`src/rtl/alu_pkg.sv`:
```
// Shared opcode, state and status-flag definitions for the sequential ALU.
package alu_pkg;

  localparam logic [3:0] OP_ADD  = 4'h0;
  localparam logic [3:0] OP_SUB  = 4'h1;
  localparam logic [3:0] OP_MUL  = 4'h2;
  localparam logic [3:0] OP_DIV  = 4'h3;
  localparam logic [3:0] OP_SHL  = 4'h4;
  localparam logic [3:0] OP_SHR  = 4'h5;
  localparam logic [3:0] OP_ROL  = 4'h6;
  localparam logic [3:0] OP_ROR  = 4'h7;
  localparam logic [3:0] OP_AND  = 4'h8;
  localparam logic [3:0] OP_OR   = 4'h9;
  localparam logic [3:0] OP_XOR  = 4'hA;
  localparam logic [3:0] OP_NOR  = 4'hB;
  localparam logic [3:0] OP_NAND = 4'hC;
  localparam logic [3:0] OP_XNOR = 4'hD;
  localparam logic [3:0] OP_GT   = 4'hE;
  localparam logic [3:0] OP_EQ   = 4'hF;

  typedef enum logic [1:0] {
    IDLE,
    BUSY,
    DONE
  } state_t;

  localparam int unsigned FLAG_ZERO  = 0;
  localparam int unsigned FLAG_NEG   = 1;
  localparam int unsigned FLAG_CARRY = 2;
  localparam int unsigned FLAG_OVF   = 3;
  localparam int unsigned FLAG_DIVZ  = 4;
  localparam int unsigned FLAG_W     = 5;

  function automatic logic is_iter(input logic [3:0] op);
    return (op == OP_MUL) || (op == OP_DIV);
  endfunction

endpackage

```
`src/rtl/alu_seq_if.sv`:
```
// Issue-side and writeback-side valid/ready bundle of the sequential ALU.
interface alu_seq_if #(
  parameter int unsigned WIDTH = 8
);
  logic             in_valid;
  logic             in_ready;
  logic [WIDTH-1:0] a;
  logic [WIDTH-1:0] b;
  logic [3:0]       op;
  logic             out_valid;
  logic             out_ready;
  logic [WIDTH-1:0] result;
  logic [WIDTH-1:0] result_hi;
  logic             zero;
  logic             neg;
  logic             carry;
  logic             overflow;
  logic             div_zero;

  modport master (
    output in_valid, a, b, op, out_ready,
    input  in_ready, out_valid, result, result_hi,
           zero, neg, carry, overflow, div_zero
  );

  modport slave (
    input  in_valid, a, b, op, out_ready,
    output in_ready, out_valid, result, result_hi,
           zero, neg, carry, overflow, div_zero
  );
endinterface

```
`src/rtl/alu_iter_muldiv.sv`:
```
// Iterative unsigned shift-add multiplier / restoring divider, one bit per cycle.
module alu_iter_muldiv #(
  parameter int unsigned WIDTH = 8
) (
  input  logic             clk,
  input  logic             rst_n,
  input  logic             start,
  input  logic             is_div,
  input  logic [WIDTH-1:0] a,
  input  logic [WIDTH-1:0] b,
  output logic             busy,
  output logic             done,
  output logic [WIDTH-1:0] lo,
  output logic [WIDTH-1:0] hi,
  output logic             div_zero
);
  localparam int unsigned CNT_W = $clog2(WIDTH + 1);
  localparam int unsigned MSB   = WIDTH - 1;

  logic [CNT_W-1:0] cnt_q;
  logic [WIDTH-1:0] lo_q, hi_q, b_q;
  logic             div_q, dz_q;

  logic [WIDTH-1:0] cur_lo, cur_hi, cur_b, nxt_lo, nxt_hi, shifted;
  logic             cur_div, step_en, ge;
  logic [WIDTH:0]   prod_sum;

  // The first step runs on the start edge straight from the operand inputs,
  // so the final iteration lands while the counter reads 1.
  always_comb begin
    cur_lo   = start ? a      : lo_q;
    cur_hi   = start ? '0     : hi_q;
    cur_b    = start ? b      : b_q;
    cur_div  = start ? is_div : div_q;
    step_en  = start || (cnt_q > CNT_W'(1));
    prod_sum = {1'b0, cur_hi} + (cur_lo[0] ? {1'b0, cur_b} : '0);
    shifted  = {cur_hi[MSB-1:0], cur_lo[MSB]};
    ge       = {cur_hi, cur_lo[MSB]} >= {1'b0, cur_b};
    if (cur_div) begin
      nxt_hi = ge ? (shifted - cur_b) : shifted;
      nxt_lo = {cur_lo[MSB-1:0], ge};
    end else begin
      nxt_hi = prod_sum[WIDTH:1];
      nxt_lo = {prod_sum[0], cur_lo[MSB:1]};
    end
  end

  always_ff @(posedge clk) begin
    if (!rst_n) begin
      cnt_q <= '0;
      lo_q  <= '0;
      hi_q  <= '0;
      b_q   <= '0;
      div_q <= 1'b0;
      dz_q  <= 1'b0;
    end else begin
      if (start) begin
        cnt_q <= CNT_W'(WIDTH);
        b_q   <= b;
        div_q <= is_div;
        dz_q  <= is_div && (b == '0);
      end else if (cnt_q != '0) begin
        cnt_q <= cnt_q - CNT_W'(1);
      end
      if (step_en) begin
        lo_q <= nxt_lo;
        hi_q <= nxt_hi;
      end
    end
  end

  assign busy     = (cnt_q != '0);
  assign done     = (cnt_q == CNT_W'(1));
  assign lo       = lo_q;
  assign hi       = hi_q;
  assign div_zero = dz_q;

endmodule

```
`src/rtl/alu_seq.sv`:
```
// Handshaked WIDTH-bit ALU: single-cycle logic/arith ops plus iterative mul/div.
module alu_seq
  import alu_pkg::*;
#(
  parameter int unsigned WIDTH = 8
) (
  input logic       clk,
  input logic       rst_n,
  alu_seq_if.slave  bus
);
  localparam int unsigned MSB = WIDTH - 1;

  state_t state, state_nxt;

  logic              accept, start_iter, op_div_q;
  logic              md_busy, md_done, md_dz;
  logic [WIDTH-1:0]  md_lo, md_hi;
  logic [WIDTH-1:0]  result_q, result_hi_q, sc_res, diff;
  logic [WIDTH:0]    sum;
  logic              sc_carry, sc_ovf;
  logic [FLAG_W-1:0] flags_q, sc_flags, md_flags;

  assign accept     = bus.in_valid && (state == IDLE);
  assign start_iter = accept && is_iter(bus.op);

  alu_iter_muldiv #(.WIDTH(WIDTH)) u_iter (
    .clk      (clk),
    .rst_n    (rst_n),
    .start    (start_iter),
    .is_div   (bus.op == OP_DIV),
    .a        (bus.a),
    .b        (bus.b),
    .busy     (md_busy),
    .done     (md_done),
    .lo       (md_lo),
    .hi       (md_hi),
    .div_zero (md_dz)
  );

  always_ff @(posedge clk) begin
    if (!rst_n) state <= IDLE;
    else        state <= state_nxt;
  end

  always_comb begin
    state_nxt = state;
    case (state)
      IDLE: if (accept) state_nxt = is_iter(bus.op) ? BUSY : DONE;
      BUSY: begin
        if (md_done)       state_nxt = DONE;
        else if (!md_busy) state_nxt = IDLE;
      end
      DONE: if (bus.out_ready) state_nxt = IDLE;
      default: state_nxt = IDLE;
    endcase
  end

  always_comb begin
    bus.in_ready  = (state == IDLE);
    bus.out_valid = (state == DONE);
    bus.result    = result_q;
    bus.result_hi = result_hi_q;
    bus.zero      = flags_q[FLAG_ZERO];
    bus.neg       = flags_q[FLAG_NEG];
    bus.carry     = flags_q[FLAG_CARRY];
    bus.overflow  = flags_q[FLAG_OVF];
    bus.div_zero  = flags_q[FLAG_DIVZ];
  end

  always_comb begin
    sum      = {1'b0, bus.a} + {1'b0, bus.b};
    diff     = bus.a - bus.b;
    sc_res   = '0;
    sc_carry = 1'b0;
    sc_ovf   = 1'b0;
    case (bus.op)
      OP_ADD: begin
        sc_res   = sum[MSB:0];
        sc_carry = sum[WIDTH];
        sc_ovf   = (bus.a[MSB] == bus.b[MSB]) && (sum[MSB] != bus.a[MSB]);
      end
      OP_SUB: begin
        sc_res   = diff;
        sc_carry = bus.a < bus.b;
        sc_ovf   = (bus.a[MSB] != bus.b[MSB]) && (diff[MSB] != bus.a[MSB]);
      end
      OP_SHL: begin
        sc_res   = {bus.a[MSB-1:0], 1'b0};
        sc_carry = bus.a[MSB];
      end
      OP_SHR: begin
        sc_res   = {1'b0, bus.a[MSB:1]};
        sc_carry = bus.a[0];
      end
      OP_ROL:  sc_res = {bus.a[MSB-1:0], bus.a[MSB]};
      OP_ROR:  sc_res = {bus.a[0], bus.a[MSB:1]};
      OP_AND:  sc_res = bus.a & bus.b;
      OP_OR:   sc_res = bus.a | bus.b;
      OP_XOR:  sc_res = bus.a ^ bus.b;
      OP_NOR:  sc_res = ~(bus.a | bus.b);
      OP_NAND: sc_res = ~(bus.a & bus.b);
      OP_XNOR: sc_res = ~(bus.a ^ bus.b);
      OP_GT:   sc_res = WIDTH'(bus.a > bus.b);
      OP_EQ:   sc_res = WIDTH'(bus.a == bus.b);
      default: sc_res = '0;
    endcase

    sc_flags             = '0;
    sc_flags[FLAG_ZERO]  = (sc_res == '0);
    sc_flags[FLAG_NEG]   = sc_res[MSB];
    sc_flags[FLAG_CARRY] = sc_carry;
    sc_flags[FLAG_OVF]   = sc_ovf;

    md_flags             = '0;
    md_flags[FLAG_ZERO]  = (md_lo == '0);
    md_flags[FLAG_NEG]   = md_lo[MSB];
    md_flags[FLAG_CARRY] = !op_div_q && (md_hi != '0);
    md_flags[FLAG_DIVZ]  = md_dz;
  end

  // Results only change on accept of a single-cycle op or on the final
  // mul/div iteration, so they hold for the whole DONE backpressure window.
  always_ff @(posedge clk) begin
    if (!rst_n) begin
      result_q    <= '0;
      result_hi_q <= '0;
      flags_q     <= '0;
      op_div_q    <= 1'b0;
    end else if (accept) begin
      op_div_q <= (bus.op == OP_DIV);
      if (!is_iter(bus.op)) begin
        result_q    <= sc_res;
        result_hi_q <= '0;
        flags_q     <= sc_flags;
      end
    end else if ((state == BUSY) && md_done) begin
      result_q    <= md_lo;
      result_hi_q <= md_hi;
      flags_q     <= md_flags;
    end
  end

endmodule

```
`src/flat_wrapper.sv`:
```
// flat-port wrapper written by rule: the top's interface ports become plain ports
module alu_seq_flat import alu_pkg::*;
#(
  parameter int unsigned WIDTH = 8
)
  (clk, rst_n, bus_in_valid, bus_a, bus_b, bus_op, bus_out_ready, bus_in_ready, bus_out_valid, bus_result, bus_result_hi, bus_zero, bus_neg, bus_carry, bus_overflow, bus_div_zero);
  alu_seq_if #(.WIDTH(WIDTH)) bus_i ();
  input logic clk;
  input logic rst_n;
  input wire logic [$bits(bus_i.in_valid)-1:0] bus_in_valid;
  input wire logic [$bits(bus_i.a)-1:0] bus_a;
  input wire logic [$bits(bus_i.b)-1:0] bus_b;
  input wire logic [$bits(bus_i.op)-1:0] bus_op;
  input wire logic [$bits(bus_i.out_ready)-1:0] bus_out_ready;
  output wire logic [$bits(bus_i.in_ready)-1:0] bus_in_ready;
  output wire logic [$bits(bus_i.out_valid)-1:0] bus_out_valid;
  output wire logic [$bits(bus_i.result)-1:0] bus_result;
  output wire logic [$bits(bus_i.result_hi)-1:0] bus_result_hi;
  output wire logic [$bits(bus_i.zero)-1:0] bus_zero;
  output wire logic [$bits(bus_i.neg)-1:0] bus_neg;
  output wire logic [$bits(bus_i.carry)-1:0] bus_carry;
  output wire logic [$bits(bus_i.overflow)-1:0] bus_overflow;
  output wire logic [$bits(bus_i.div_zero)-1:0] bus_div_zero;
  assign bus_i.in_valid = bus_in_valid;
  assign bus_i.a = bus_a;
  assign bus_i.b = bus_b;
  assign bus_i.op = bus_op;
  assign bus_i.out_ready = bus_out_ready;
  assign bus_in_ready = bus_i.in_ready;
  assign bus_out_valid = bus_i.out_valid;
  assign bus_result = bus_i.result;
  assign bus_result_hi = bus_i.result_hi;
  assign bus_zero = bus_i.zero;
  assign bus_neg = bus_i.neg;
  assign bus_carry = bus_i.carry;
  assign bus_overflow = bus_i.overflow;
  assign bus_div_zero = bus_i.div_zero;
  alu_seq #(.WIDTH(WIDTH)) u_core (.clk(clk), .rst_n(rst_n), .bus(bus_i));
endmodule
```
`config.mk`:
```
export PLATFORM = ihp-sg13g2
export DESIGN_NAME = alu_seq_flat
export DESIGN_NICKNAME = d
export VERILOG_FILES = /design/src/rtl/alu_pkg.sv /design/src/rtl/alu_seq_if.sv /design/src/rtl/alu_iter_muldiv.sv /design/src/rtl/alu_seq.sv /design/src/flat_wrapper.sv
export SDC_FILE = /design/constraint.sdc
export NUM_CORES = 1
export LEC_CHECK = 0
export BUFFER_PORTS_ARGS = -buffer_cell sg13g2_buf_2
export CAP_MARGIN = 20
export CORE_MARGIN = 24
export CORE_UTILIZATION = 45
export DETAILED_ROUTE_END_ITERATION = 7
export GPL_ROUTABILITY_DRIVEN = 0
export PLACE_DENSITY_LB_ADDON = 0.2
export SLEW_MARGIN = 20
export SYNTH_ARGS = -nofsm -noshare
export SYNTH_HDL_FRONTEND = slang
export SYNTH_SLANG_ARGS = --single-unit
```
`constraint.sdc`:
```
create_clock -name clk -period 2.6 [get_ports clk]
set_input_delay 0.52 -clock clk [delete_from_list [all_inputs] [get_ports clk]]
set_output_delay 0.52 -clock clk [all_outputs]
set_load 0.05 [all_outputs]
```
### Word-level counts from Yosys, hierarchy flattened

Index checks and enable logic that the tools add are counted.

* logic and storage cells: 105
* input port bits: 24
* register bits after elaboration: 54

* $add $sub $neg: 5
* equal/unequal tests: 27
* bitwise logic cells: 7
* magnitude comparators: 4
* multiplexer cells: 28
* reductions and logical operators: 22

Operators by type and width (number)
* 8-bit one-hot mux with 14 select lines: 1
* 8-bit two-way mux: 13
* 4-bit equality test, second input constant: 8
* 8-bit zero test: 3
* 8-bit NOT: 3
* 8-bit by 8-bit adder with 9-bit output: 2
* 4-bit by 3-bit equality test with 1-bit output, second input constant: 4
* 8-bit subtractor: 2
* 5-bit two-way mux: 3
* 2-bit two-way mux: 5
* 9-bit by 8-bit greater-or-equal comparator with 1-bit output: 1
* 8-bit bitwise AND: 1
* 4-bit by 1-bit equality test with 1-bit output, second input constant: 2
* 4-bit by 2-bit equality test with 1-bit output, second input constant: 2
* 8-bit equality test: 1
* 8-bit > comparator: 1
* 8-bit less-than comparator: 1
* 4-bit two-way mux: 2
* 8-bit bitwise OR: 1
* 8-bit nonzero test: 1
* 8-bit bitwise XOR: 1
* 1-bit logical AND: 7
* 2-bit one-hot mux with 3 select lines: 1
* 4-bit by 1-bit > comparator with 1-bit output, second input constant: 1
* other kinds (21): 26

### Longest topological paths before layout

Gate-level depths: netlist of the first run.

* depth in word-level cells: 7
* depth in mapped cells: 12
* depth with buffers taken out: 9

### Modules after synthesis

A second synthesis of the first run with hierarchy kept.

* cells, all modules: 791
* area total of the unflattened synthesis: 9777.0 um^2

Modules (own cells, without submodules)
* alu_seq: times used 1, sequential area each 1126.7 um^2, area an instance 4965.5 um^2, cells an instance 420
* alu_iter_muldiv: times used 1, sequential area each 1469.7 um^2, area an instance 4811.5 um^2, cells an instance 371

### Worst setup path before layout of the first run

Ideal clock, no wire load.

* kind: input -> register
* from: input bus_b[0]
* to: register u_core.flags_q[0]
* data required time: 2.483 ns
* arrival: 1.878 ns
* library setup time: 0.117 ns
* stages: 11
* setup slack: 0.605 ns
* cell sequence: buf_1 > nor2b_1 > and3_2 > or3_1 > buf_1 > xor2_1 > a221oi_1 > and4_1 > nand4_1 > nor3_1 > a21o_1

* word-level cells in the longest chain between the ends: 6
* elaborated cells between the ends (all ways): 14
* classes of those cells: add/sub (2); order compare (1); eq/ne (1); mux (3); bitwise (6); reduce/logical (1)

RTL lines
* from (decl): line flat_wrapper.sv:12 `input wire logic [$bits(bus_i.b)-1:0] bus_b;`
* parallel branches: the longest is 2 deep, another holds 8-bit subtractor
* 8-bit one-hot mux with 14 select lines (*): line alu_seq.sv:76 `case (bus.op)`
* 8-bit zero test (*): line alu_seq.sv:109 `sc_flags[FLAG_ZERO] = (sc_res == '0);`
* 5-bit two-way mux (*): line alu_seq.sv:131 `if (!is_iter(bus.op)) begin`
* 5-bit two-way mux (*): line alu_seq.sv:129 `end else if (accept) begin`
* to (signal assigned): line alu_seq.sv:134 `flags_q <= sc_flags;`
* to (signal assigned): line alu_seq.sv:139 `flags_q <= md_flags;`
* to (decl): line alu_seq.sv:21 `logic [FLAG_W-1:0] flags_q, sc_flags, md_flags;`

Mark *: on every way between the ends. The select of a mux whose other input is x is not followed.
A chain may end at the register's enable or synchronous reset.

### Worst setup path after layout of the first run

* from: input bus_a[0]
* to: register u_core.flags_q[1]

* word-level cells in the longest chain between the ends: 4
* elaborated cells between the ends (all ways): 5
* classes of those cells: add/sub (2); mux (3)

RTL lines
* from (decl): line flat_wrapper.sv:11 `input wire logic [$bits(bus_i.a)-1:0] bus_a;`
* 8-bit subtractor or 8-bit by 8-bit adder with 9-bit output (tied branches): line alu_seq.sv:72, alu_seq.sv:71
* 8-bit one-hot mux with 14 select lines (*): line alu_seq.sv:76
* 5-bit two-way mux (*): line alu_seq.sv:131
* 5-bit two-way mux (*): line alu_seq.sv:129

Mark *: on every way between the ends. The rest lies on a longest branch, timed or not. The select of a mux whose other input is x is not followed.

==> results of run 1 <==
cell type report:
cell class              count  area, µm²  area share, %
clock inverters             3      16.33         0.1486
repair buffers            125       1014          9.229
flip-flops and latches     53       2596          23.63
multi-input cells         667       6559          59.68
clock buffers               9      212.3          1.932
inverters                  38      206.8          1.882
tie cells                  53      384.7          3.500
metrics by stage:
| step | instances | total power, mW | hold WS [ns] |
|---|---|---|---|
| 2_1_floorplan | 898 | 1.496 | 0.2640 |
| 3_3_place_gp | 936 | 1.616 | 0.2864 |
| 3_5_place_dp | 936 | 1.620 | 0.2872 |
| 4_1_cts | 948 | 2.084 | 0.3006 |
| 5_1_grt | 948 | 2.167 | 0.3130 |
| 6_report | 948 | 2.084 | 0.2999 |
placed cells by master, fill, tap and decap left out, drive strengths merged:
cell type / count
a221oi: 26
nand2b: 18
a22oi: 22
nand4: 22
nand3b: 4
buf: 134
nor4: 12
a21o: 12
a21oi: 94
dfrbpq: 53
tiehi: 53
or4: 5
or3: 7
and3: 7
mux2: 13
nor2: 76
inv: 41
xnor2: 21
nor3: 25
nand2: 108
and4: 6
xor2: 23
or2: 6
o21ai: 88
mux4: 1
nand3: 34
nor2b: 21
and2: 16
final timing paths:
path                                     startpoint                           endpoint  depth (start not counted)
hold / removal    u_core.bus.result[1]$_SDFFE_PN0P_  u_core.bus.result[1]$_SDFFE_PN0P_                          2
setup / recovery                           bus_a[0]     u_core.flags_q[1]$_SDFFE_PN0P_                         11
setup reg to reg    u_core.u_iter.b_q[0]$_SDFF_PN0_   u_core.u_iter.hi[6]$_SDFFE_PN0P_                         10
hold reg to reg   u_core.bus.result[1]$_SDFFE_PN0P_  u_core.bus.result[1]$_SDFFE_PN0P_                          2
power by group:
part	switching, mW	internal [mW]	total [mW]
registers	0.0157	1.13	1.15
clock network	0.205	0.258	0.464
logic	0.312	0.158	0.471
registers in the layout (all words and copies together), names as in the netlist:
register and count:
u_core.bus.result_hi 8, u_core.u_iter.b_q 8, u_core.u_iter.hi 8, u_core.u_iter.lo 8, u_core.bus.result 7, u_core.flags_q 5, u_core.u_iter.cnt_q 4, u_core.state 2
u_core.op_div_q 1, u_core.u_iter.div_q 1, u_core.u_iter.div_zero 1
kinds of logic (layout without fill, tap and decap cells):
logic type,after synthesis,after routing,synth area share [%]
AND/OR/NAND/NOR,367,367,31.78
AO/OA/AOI/OAI,242,242,24.02
buffers and inverters,125,175,9.450
flip-flops,53,53,25.66
XOR/XNOR,44,44,6.312
multiplexers,14,14,2.708
other,1,53,0.07173
critical path, stage by stage:
cell      delay (ns)
buf_2           0.09
buf_1           0.19
nand3_1         0.12
a21oi_1         0.16
a221oi_1        0.17
nor2_1          0.21
a22oi_1         0.23
a221oi_1        0.21
nand4_1         0.26
o21ai_1         0.23
a21oi_1         0.11
metal layers:
| metal | vias to the layer above | wire length, µm |
|---|---|---|
| Metal5 | - | 59 |
| Metal4 | 9 | 1551 |
| Metal1 | 3138 | - |
| Metal2 | 2983 | 12410 |
| Metal3 | 302 | 12260 |
==> summary.txt, run 1 <==
Yosys
  – Top-count cell post-synth: nand2_1
  – Synthesized flop and latch total: 53
  – Yosys top cell by area: dfrbpq_1
  – Register area share after synthesis: 25.66%
  – Mapped Cells: 846
  – Syn avg cell area: 11.96 µm²
  – Area share of the largest cell type after synthesis: 25.66%
  – Commonest cells in the netlist: 107 x nand2_1, 92 x a21oi_1, 88 x o21ai_1
  – Primary FF master, synth: dfrbpq_1
  – Unique masters post-synth: 38
  – Warnings from Yosys: 1
  – Synth area leaders: dfrbpq_1 26%, a21oi_1 8.2%, o21ai_1 7.9%
  – Mapped Area: 10120 µm²

Worst setup path
  – Crit path kind: input pin to flip-flop
  – R2R Setup Slk: 0.67 ns
  – CP Launch Type: input pin
  – Endpoint class of the critical path: flip-flop
  – Arrival @ worst endpoint: 2.51 ns
  – CP required: 2.65 ns
  – Largest fanout on the critical path: 8

Global routing
  – Initial antenna violation count: 0
  – Grt Metal4 use: 0.4193%
  – Busiest grt layer: Metal2
  – First-pass GRT wire length: 41550 µm
  – Metal3 GRT Util: 14.84%
  – Grt Metal2 use: 21.51%
  – Largest net degree at the start of global routing: 9
  – Vias in the first global route: 6360
  – Total GRT Usage: 9.006%
  – Gr ovfl total: 0

CTS
  – Clk Tree Root Cell: buf_8
  – # clock sinks: 53
  – TritonCTS clock tree: done
  – Hold buffers post-CTS: 0
  – Total CTS buffers: 9
  – Worst-Skew Late Latency: 0.18 ns
  – Worst-path clk slew: 0.03 ns
  – Post-CTS Setup Bufs: 0
  – Number of gates resized after CTS: 0
  – Max Root-Sink Buffers: 2
  – H-tree levels: 3

Die
  – TAP cells: 0
  – Core area: 22080 µm²
  – DIE AREA: 39190 µm²
  – Initial Util: 45.83%
  – Rows: 39
  – Die width: 198.0 µm
  – Ports: 47
  – Overall die height: 198.0 µm

Route
  – Final wirelength: 26280 µm
  – Vias per std cell: 6.785
  – Vias: 6432
  – WL/cell: 27.72 µm
  – DRC violations left: 0
  – Initial drt markers: 472
  – Final antenna-violating net count: 0
  – First-pass DRT Iterations: 5

Finish
  – Fraction of layout cells with a size suffix above 1: 7.278%
  – Area growth syn-to-layout: 8.607%
  – NumNets Final: 971
  – Design Area, Final: 10990 µm²
  – Finished Core Util: 49.78%
  – Filler cell count: 1386
  – Antenna Diode Count: 0

Power and ir drop
  – PwrDens: 189.7 nW/µm²
  – Leak: 721.6 nW
  – Max VDD drop: 0.003201 V

Timing
  – Max Transition Viols Final: 0
  – F_max: 0.4063 GHz
  – Final TNS setup: 0 ns
  – Period utilization: 94.67%
  – Setup Viol. Count Final: 0
  – Tightest Pin Transition: 0.3692 ns
  – Clk_skew: 0.004988 ns
  – Fin crit period: 2.461 ns
  – Final hold violation count: 0
  – Final worst slack: 0.1385 ns
  – RSZ-0062 raised after global routing: no
  – Worst rel slew slack: 85.27%
  – Max-fanout violation count: 0

Placed design
  – Worst slack, placed: 0.02937 ns
  – Hpwl dp: 21470 µm
  – PortBufs: 46
  – DP Area: 10760 µm²

Run
  – Max-Cap Viols: 0

Hold path
  – Hold WC Path Type: flip-flop to flip-flop

Status
  – Status: finished, final reports clean
Note: power is estimated with default switching activity, not from simulation.
==> run 2, diff against run 1 <==
--- a/config.mk
+++ b/config.mk
@@ -12,6 +12,7 @@
 export DETAILED_ROUTE_END_ITERATION = 7
 export GPL_ROUTABILITY_DRIVEN = 0
 export PLACE_DENSITY_LB_ADDON = 0.2
+export REMOVE_ABC_BUFFERS = 1
 export SLEW_MARGIN = 20
 export SYNTH_ARGS = -nofsm -noshare
 export SYNTH_HDL_FRONTEND = slang
==> run 2 against run 1 <==
Die area is the same. Worst setup slack improved by 0.36 ns. Critical path depth down 1. Largest power group unchanged. Total power up 0.24%. Register-to-register slack about the same. Clock power up 2%. Core utilization increased by 0.099 points. Fmax grew 17%. Combinational power about the same.
==> summary.txt, run 2 (synthesized netlist as in run 1, its figures left out) <==
Worst setup path
  – Arrival @ worst endpoint: 2.15 ns
  – Crit path kind: input pin to flip-flop
  – CP required: 2.65 ns
  – CP Launch Type: input pin
  – Reg2reg path depth: 11
  – R2R Setup Slk: 0.68 ns
  – Largest fanout on the critical path: 8
  – Reg2reg end: u_core.u_iter.hi[6]$_SDFFE_PN0P_
  – Reg2reg start: u_core.u_iter.hi[1]$_SDFFE_PN0P_
  – Endpoint class of the critical path: flip-flop

Timing
  – Clk_skew: 0.003041 ns
  – Worst Hold Slack: 0.2950 ns
  – Period utilization: 80.89%
  – Max Transition Viols Final: 0
  – Final TNS setup: 0 ns
  – RSZ-0062 raised after global routing: no
  – Worst rel slew slack: 81.15%
  – F_max: 0.4755 GHz
  – Max-fanout violation count: 0
  – Fin crit period: 2.103 ns
  – Final hold violation count: 0
  – Setup Viol. Count Final: 0
  – Tightest Pin Transition: 0.4727 ns

CTS
  – Number of gates resized after CTS: 0
  – Total CTS buffers: 9
  – # clock sinks: 53
  – Worst-path clk slew: 0.03 ns
  – TritonCTS clock tree: done
  – Clk Tree Root Cell: buf_8
  – Max Root-Sink Buffers: 2
  – H-tree levels: 3
  – Worst-Skew Late Latency: 0.18 ns
  – Hold buffers post-CTS: 0
  – Post-CTS Setup Bufs: 0

Route
  – Initial drt markers: 474
  – DRC violations left: 0
  – Vias per std cell: 6.628
  – First-pass DRT Iterations: 5
  – Final wirelength: 25700 µm
  – Vias: 6323
  – Final antenna-violating net count: 0
  – WL/cell: 26.94 µm

Status
  – Status: finished, final reports clean

Power and ir drop
  – Sequential fraction of design power: 55.0%
  – Max VDD drop: 0.01105 V
  – Clock Power Share: 22.6%
  – Power share of the combinational group: 22.4%
  – Total power: 2.089 mW
  – Leak: 719.8 nW
  – Net Sw Frac: 25.69%
  – P_sw: 536.8 µW
  – PwrDens: 189.7 nW/µm²
  – Internal power: 1.552 mW

Die
  – Die width: 198.0 µm
  – Ports: 47
  – Rows: 39
  – Overall die height: 198.0 µm
  – Core area: 22080 µm²
  – TAP cells: 0
  – Initial Util: 45.83%
  – DIE AREA: 39190 µm²

Finish
  – Most frequent cells in the layout: 107 x nand2_1, 92 x a21oi_1, 88 x o21ai_1
  – Antenna Diode Count: 0
  – Finished Core Util: 49.88%
  – Fraction of layout cells with a size suffix above 1: 6.813%
  – Fin cells: 954
  – Most common cell after layout, fill and taps aside: nand2_1
  – Area growth syn-to-layout: 8.822%
  – NumNets Final: 977

Global routing
  – Largest net degree at the start of global routing: 9
  – Initial antenna violation count: 0
  – Grt Metal2 use: 21.00%
  – Gr ovfl total: 0
  – Grt Metal4 use: 0.2607%
  – Total GRT Usage: 8.829%
  – Vias in the first global route: 6360
  – Metal3 GRT Util: 14.73%
  – First-pass GRT wire length: 40910 µm
  – Busiest grt layer: Metal2

Placed design
  – Hpwl dp: 20860 µm
  – PortBufs: 46
  – Placed insts: 942

Hold path
  – Hold endpoint: u_core.bus.result_hi[7]$_SDFFE_PN0P_
  – Worst Hold Depth: 2
  – HP Start: u_core.bus.result_hi[7]$_SDFFE_PN0P_
  – Hold WC Path Type: flip-flop to flip-flop

Run
  – Max-Cap Viols: 0
==> run 2: cell types whose count changed in the layout (fill, tap and decap cells not counted) <==
cell	previous run	this run
buf_1	74	84
buf_2	50	47
buf_8	10	9
==> run 2: final cells by class <==
class                      instances  area (µm²)
clock buffer                       9       212.3
clock inverter                     3       16.33
multi-input combinational        667        6559
fill                            1395       11070
timing repair buffer             131        1036
inverter                          38       206.8
sequential                        53        2596
tie                               53       384.7
==> run 2: layer usage <==
metal	wire, µm	part of all wire, %
Metal3	12180	47
Metal4	1164	4.5
Metal5	1	0.0039
Metal2	12350	48
==> run 2: power groups by stage <==
stage | clock network (mW) | registers, mW | logic [mW]
after floorplan | 0 | 1.18 | 0.263
after global placement | 0 | 1.16 | 0.453
after detailed placement | 0 | 1.16 | 0.457
after CTS | 0.486 | 1.15 | 0.459
after global routing | 0.514 | 1.15 | 0.515
final | 0.472 | 1.15 | 0.469
==> run 2: worst max-delay path, cell delays in order <==
cell and delay, ns:
buf_2 0.09, nor2_2 0.17, nand4_1 0.18, and2_1 0.20
a21oi_1 0.42, buf_1 0.26, a21oi_1 0.07, o21ai_1 0.05
nand4_1 0.13, o21ai_1 0.05
==> run 2: per-stage QoR <==
| step | setup slack, ns | cell area, µm² |
|---|---|---|
| floorplan | -0.2869 | 9747 |
| global placement | 0.3772 | 10780 |
| detailed placement | 0.3556 | 10780 |
| CTS | 0.5474 | 11010 |
| global route | 0.3511 | 11010 |
| finish | 0.4969 | 11010 |
==> run 2: worst max path at each step <==
stage	slack, ns	startpoint	depth (start not counted)	endpoint
2_1_floorplan	-0.29	bus_op[3]	9	u_core.u_iter.hi[0]$_SDFFE_PN0P_
3_3_place_gp	0.38	bus_op[2]	12	u_core.u_iter.hi[6]$_SDFFE_PN0P_
3_5_place_dp	0.36	bus_op[2]	10	u_core.u_iter.hi[4]$_SDFFE_PN0P_
4_1_cts	0.55	bus_op[2]	10	u_core.u_iter.hi[4]$_SDFFE_PN0P_
5_1_grt	0.35	bus_op[2]	11	u_core.u_iter.hi[0]$_SDFFE_PN0P_
6_report	0.50	bus_op[3]	10	u_core.u_iter.hi[4]$_SDFFE_PN0P_
==> run 3, diff against run 2 <==
==> constraint.sdc (replaced) <==
create_clock -name clk -period 2.09 [get_ports clk]
set_input_delay 0.418 -clock clk [delete_from_list [all_inputs] [get_ports clk]]
set_output_delay 0.418 -clock clk [all_outputs]
set_load 0.05 [all_outputs]
==> run 3 against run 2 <==
Count of clock-buffer cells in the layout unchanged. Non-clock buffer count increased by 37. Sequential share of layout area decreased by 0.70 points. Clock power increased by 25%. Clock skew increased by 0.0029 ns. Final cell count increased by 3.9%. First-iteration DRC count decreased by 6.8%. Critical path depth increased by 1. Flip-flop and latch count unchanged. Sequential power increased by 24%. Die area unchanged. Worst setup slack got worse by 0.28 ns.
==> summary.txt, run 3 (synthesized netlist as in run 1, its figures left out) <==
Timing
  – Final hold violation count: 0
  – Final TNS setup: 0 ns
  – Max Transition Viols Final: 0
  – RSZ-0062 raised after global routing: no
  – Final worst slack: 0.2205 ns
  – Setup Viol. Count Final: 0
  – Period utilization: 89.45%
  – Max-fanout violation count: 0
  – Tightest Pin Transition: 0.3779 ns
  – Clk_skew: 0.005989 ns
  – Worst rel slew slack: 84.93%
  – Fin crit period: 1.869 ns
  – F_max: 0.5349 GHz

Worst setup path
  – Crit path kind: input pin to flip-flop
  – Endpoint class of the critical path: flip-flop
  – Reg2reg end: u_core.u_iter.hi[7]$_SDFFE_PN0P_
  – Reg2reg path depth: 10
  – R2R Setup Slk: 0.29 ns
  – Largest fanout on the critical path: 6
  – Reg2reg start: u_core.u_iter.hi[0]$_SDFFE_PN0P_
  – CP max-delay cell: a221oi_1
  – Arrival @ worst endpoint: 1.94 ns
  – CP required: 2.16 ns
  – Crit path largest cell delay: 0.27 ns
  – Critical path, cell by cell: buf_2 > buf_1 > nand3_1 > a21oi_1 > a221oi_1 > nor2_1 > xor2_1 > a221oi_1 > nand4_1 > nor3_1 > a21o_1
  – CP Launch Type: input pin
  – Crit path launch: bus_a[1]
  – CP endpoint: u_core.flags_q[0]$_SDFFE_PN0P_
  – Critical path's most frequent cell: a221oi_1

CTS
  – Max Root-Sink Buffers: 2
  – Total CTS buffers: 9
  – Hold buffers post-CTS: 0
  – TritonCTS clock tree: done
  – H-tree levels: 3
  – Worst-Skew Late Latency: 0.18 ns
  – # clock sinks: 53
  – Clk Tree Root Cell: buf_8
  – Worst-path clk slew: 0.03 ns

Global routing
  – First-pass GRT wire length: 42080 µm
  – Gr ovfl total: 0
  – Total GRT Usage: 9.227%
  – Initial antenna violation count: 0
  – Vias in the first global route: 6460
  – Largest net degree at the start of global routing: 9

Power and ir drop
  – Clock Power Share: 22.4%
  – P_sw: 684.5 µW
  – Net Sw Frac: 26.00%
  – Total power: 2.633 mW
  – PwrDens: 232.0 nW/µm²
  – Power share of the combinational group: 23.4%
  – Sequential fraction of design power: 54.3%
  – Leak: 694.5 nW
  – Max VDD drop: 0.002928 V
  – Internal power: 1.947 mW

Status
  – Status: finished, final reports clean

Route
  – Wire length on Metal4: 1725 µm
  – Vias: 6429
  – Metal2 wire length: 12550 µm
  – Metal3 WL: 12330 µm
  – Final wirelength: 26610 µm
  – Vias per std cell: 6.487
  – WL/cell: 26.85 µm
  – Final antenna-violating net count: 0
  – First-pass DRT Iterations: 5
  – DRC violations left: 0
  – Initial drt markers: 442

Finish
  – Filler cell count: 1406
  – Most common cell after layout, fill and taps aside: buf_1
  – Most frequent cells in the layout: 109 x buf_1, 107 x nand2_1, 92 x a21oi_1
  – Area growth syn-to-layout: 12.14%
  – Fraction of layout cells with a size suffix above 1: 7.871%
  – NumNets Final: 1014
  – Antenna Diode Count: 0

Die
  – Rows: 39
  – Core area: 22080 µm²
  – TAP cells: 0
  – Ports: 47
  – DIE AREA: 39190 µm²
  – Initial Util: 45.83%
  – Overall die height: 198.0 µm
  – Die width: 198.0 µm

Placed design
  – Hpwl dp: 21720 µm
  – PortBufs: 46
  – Worst slack, placed: -0.06738 ns

Hold path
  – Hold WC Path Type: flip-flop to flip-flop

Run
  – Max-Cap Viols: 0
run 3: changes by cell type in the layout (fill, tap and decap cells not counted):
cell,delta
buf_8,+2
buf_4,+1
buf_2,+9
buf_1,+25
nor4_1,-1
nor4_2,+1
run 3: what timing repair did:
| action | in CTS | in global routing |
|---|---|---|
| gates resized for setup | 0 | 1 |
| setup buffers | 0 | 0 |
| endpoints found under the setup margin | 0 | 1 |
run 3: how the worst min path moves through the flow:
| stage | cells after the start | slack [ns] | endpoint | startpoint |
|---|---|---|---|---|
| after floorplan | 1 | 0.26 | u_core.u_iter.cnt_q[0]$_SDFFE_PP0P_ | u_core.u_iter.cnt_q[0]$_SDFFE_PP0P_ |
| after global placement | 2 | 0.28 | u_core.flags_q[2]$_SDFFE_PN0P_ | u_core.flags_q[2]$_SDFFE_PN0P_ |
| after detailed placement | 2 | 0.29 | u_core.bus.result[5]$_SDFFE_PN0P_ | u_core.bus.result[5]$_SDFFE_PN0P_ |
| after CTS | 2 | 0.30 | u_core.bus.result[4]$_SDFFE_PN0P_ | u_core.bus.result[4]$_SDFFE_PN0P_ |
| after global routing | 2 | 0.32 | u_core.bus.result[0]$_SDFFE_PN0P_ | u_core.bus.result[0]$_SDFFE_PN0P_ |
| final | 2 | 0.29 | u_core.bus.result[4]$_SDFFE_PN0P_ | u_core.bus.result[4]$_SDFFE_PN0P_ |
run 3: power groups by stage:
stage,logic [mW],clock network [mW],registers [mW]
floorplan,0.328,0,1.46
CTS,0.599,0.603,1.43
detailed placement,0.597,0,1.44
finish,0.615,0.589,1.43
global route,0.673,0.645,1.43
global placement,0.590,0,1.44
run 3: layout make-up:
class | count | area, µm² | share of cell area, %
multi-input cells | 667 | 6570 | 57.90
flip-flops and latches | 53 | 2596 | 22.88
repair buffers | 168 | 1361 | 11.99
tie cells | 53 | 384.7 | 3.390
clock buffers | 9 | 212.3 | 1.871
inverters | 38 | 206.8 | 1.823
clock inverters | 3 | 16.33 | 0.1439
run 3: critical path, delay by kind of cell:
family,cells,cell delay (ns)
AO/OA/AOI/OAI,4,0.75
XOR/XNOR,1,0.12
buffers and inverters,2,0.20
AND/OR/NAND/NOR,4,0.46
run 3: metrics by stage:
stage	hold WS, ns	instance area [µm²]	std cells	utilization, %
6_report	0.2912	11350	991	51.40
5_1_grt	0.3222	11350	991	51.40
4_1_cts	0.2955	11340	991	51.35
3_5_place_dp	0.2862	11110	979	50.31
3_3_place_gp	0.2817	11110	979	50.31
2_1_floorplan	0.2640	9747	811	-
run 3: layer usage:
layer | vias to the layer above | global-route usage [%]
Metal1 | 3218 | -
Metal2 | 2960 | 21.96
Metal3 | 249 | 15.21
Metal4 | 2 | 0.4986
Metal5 | - | 0
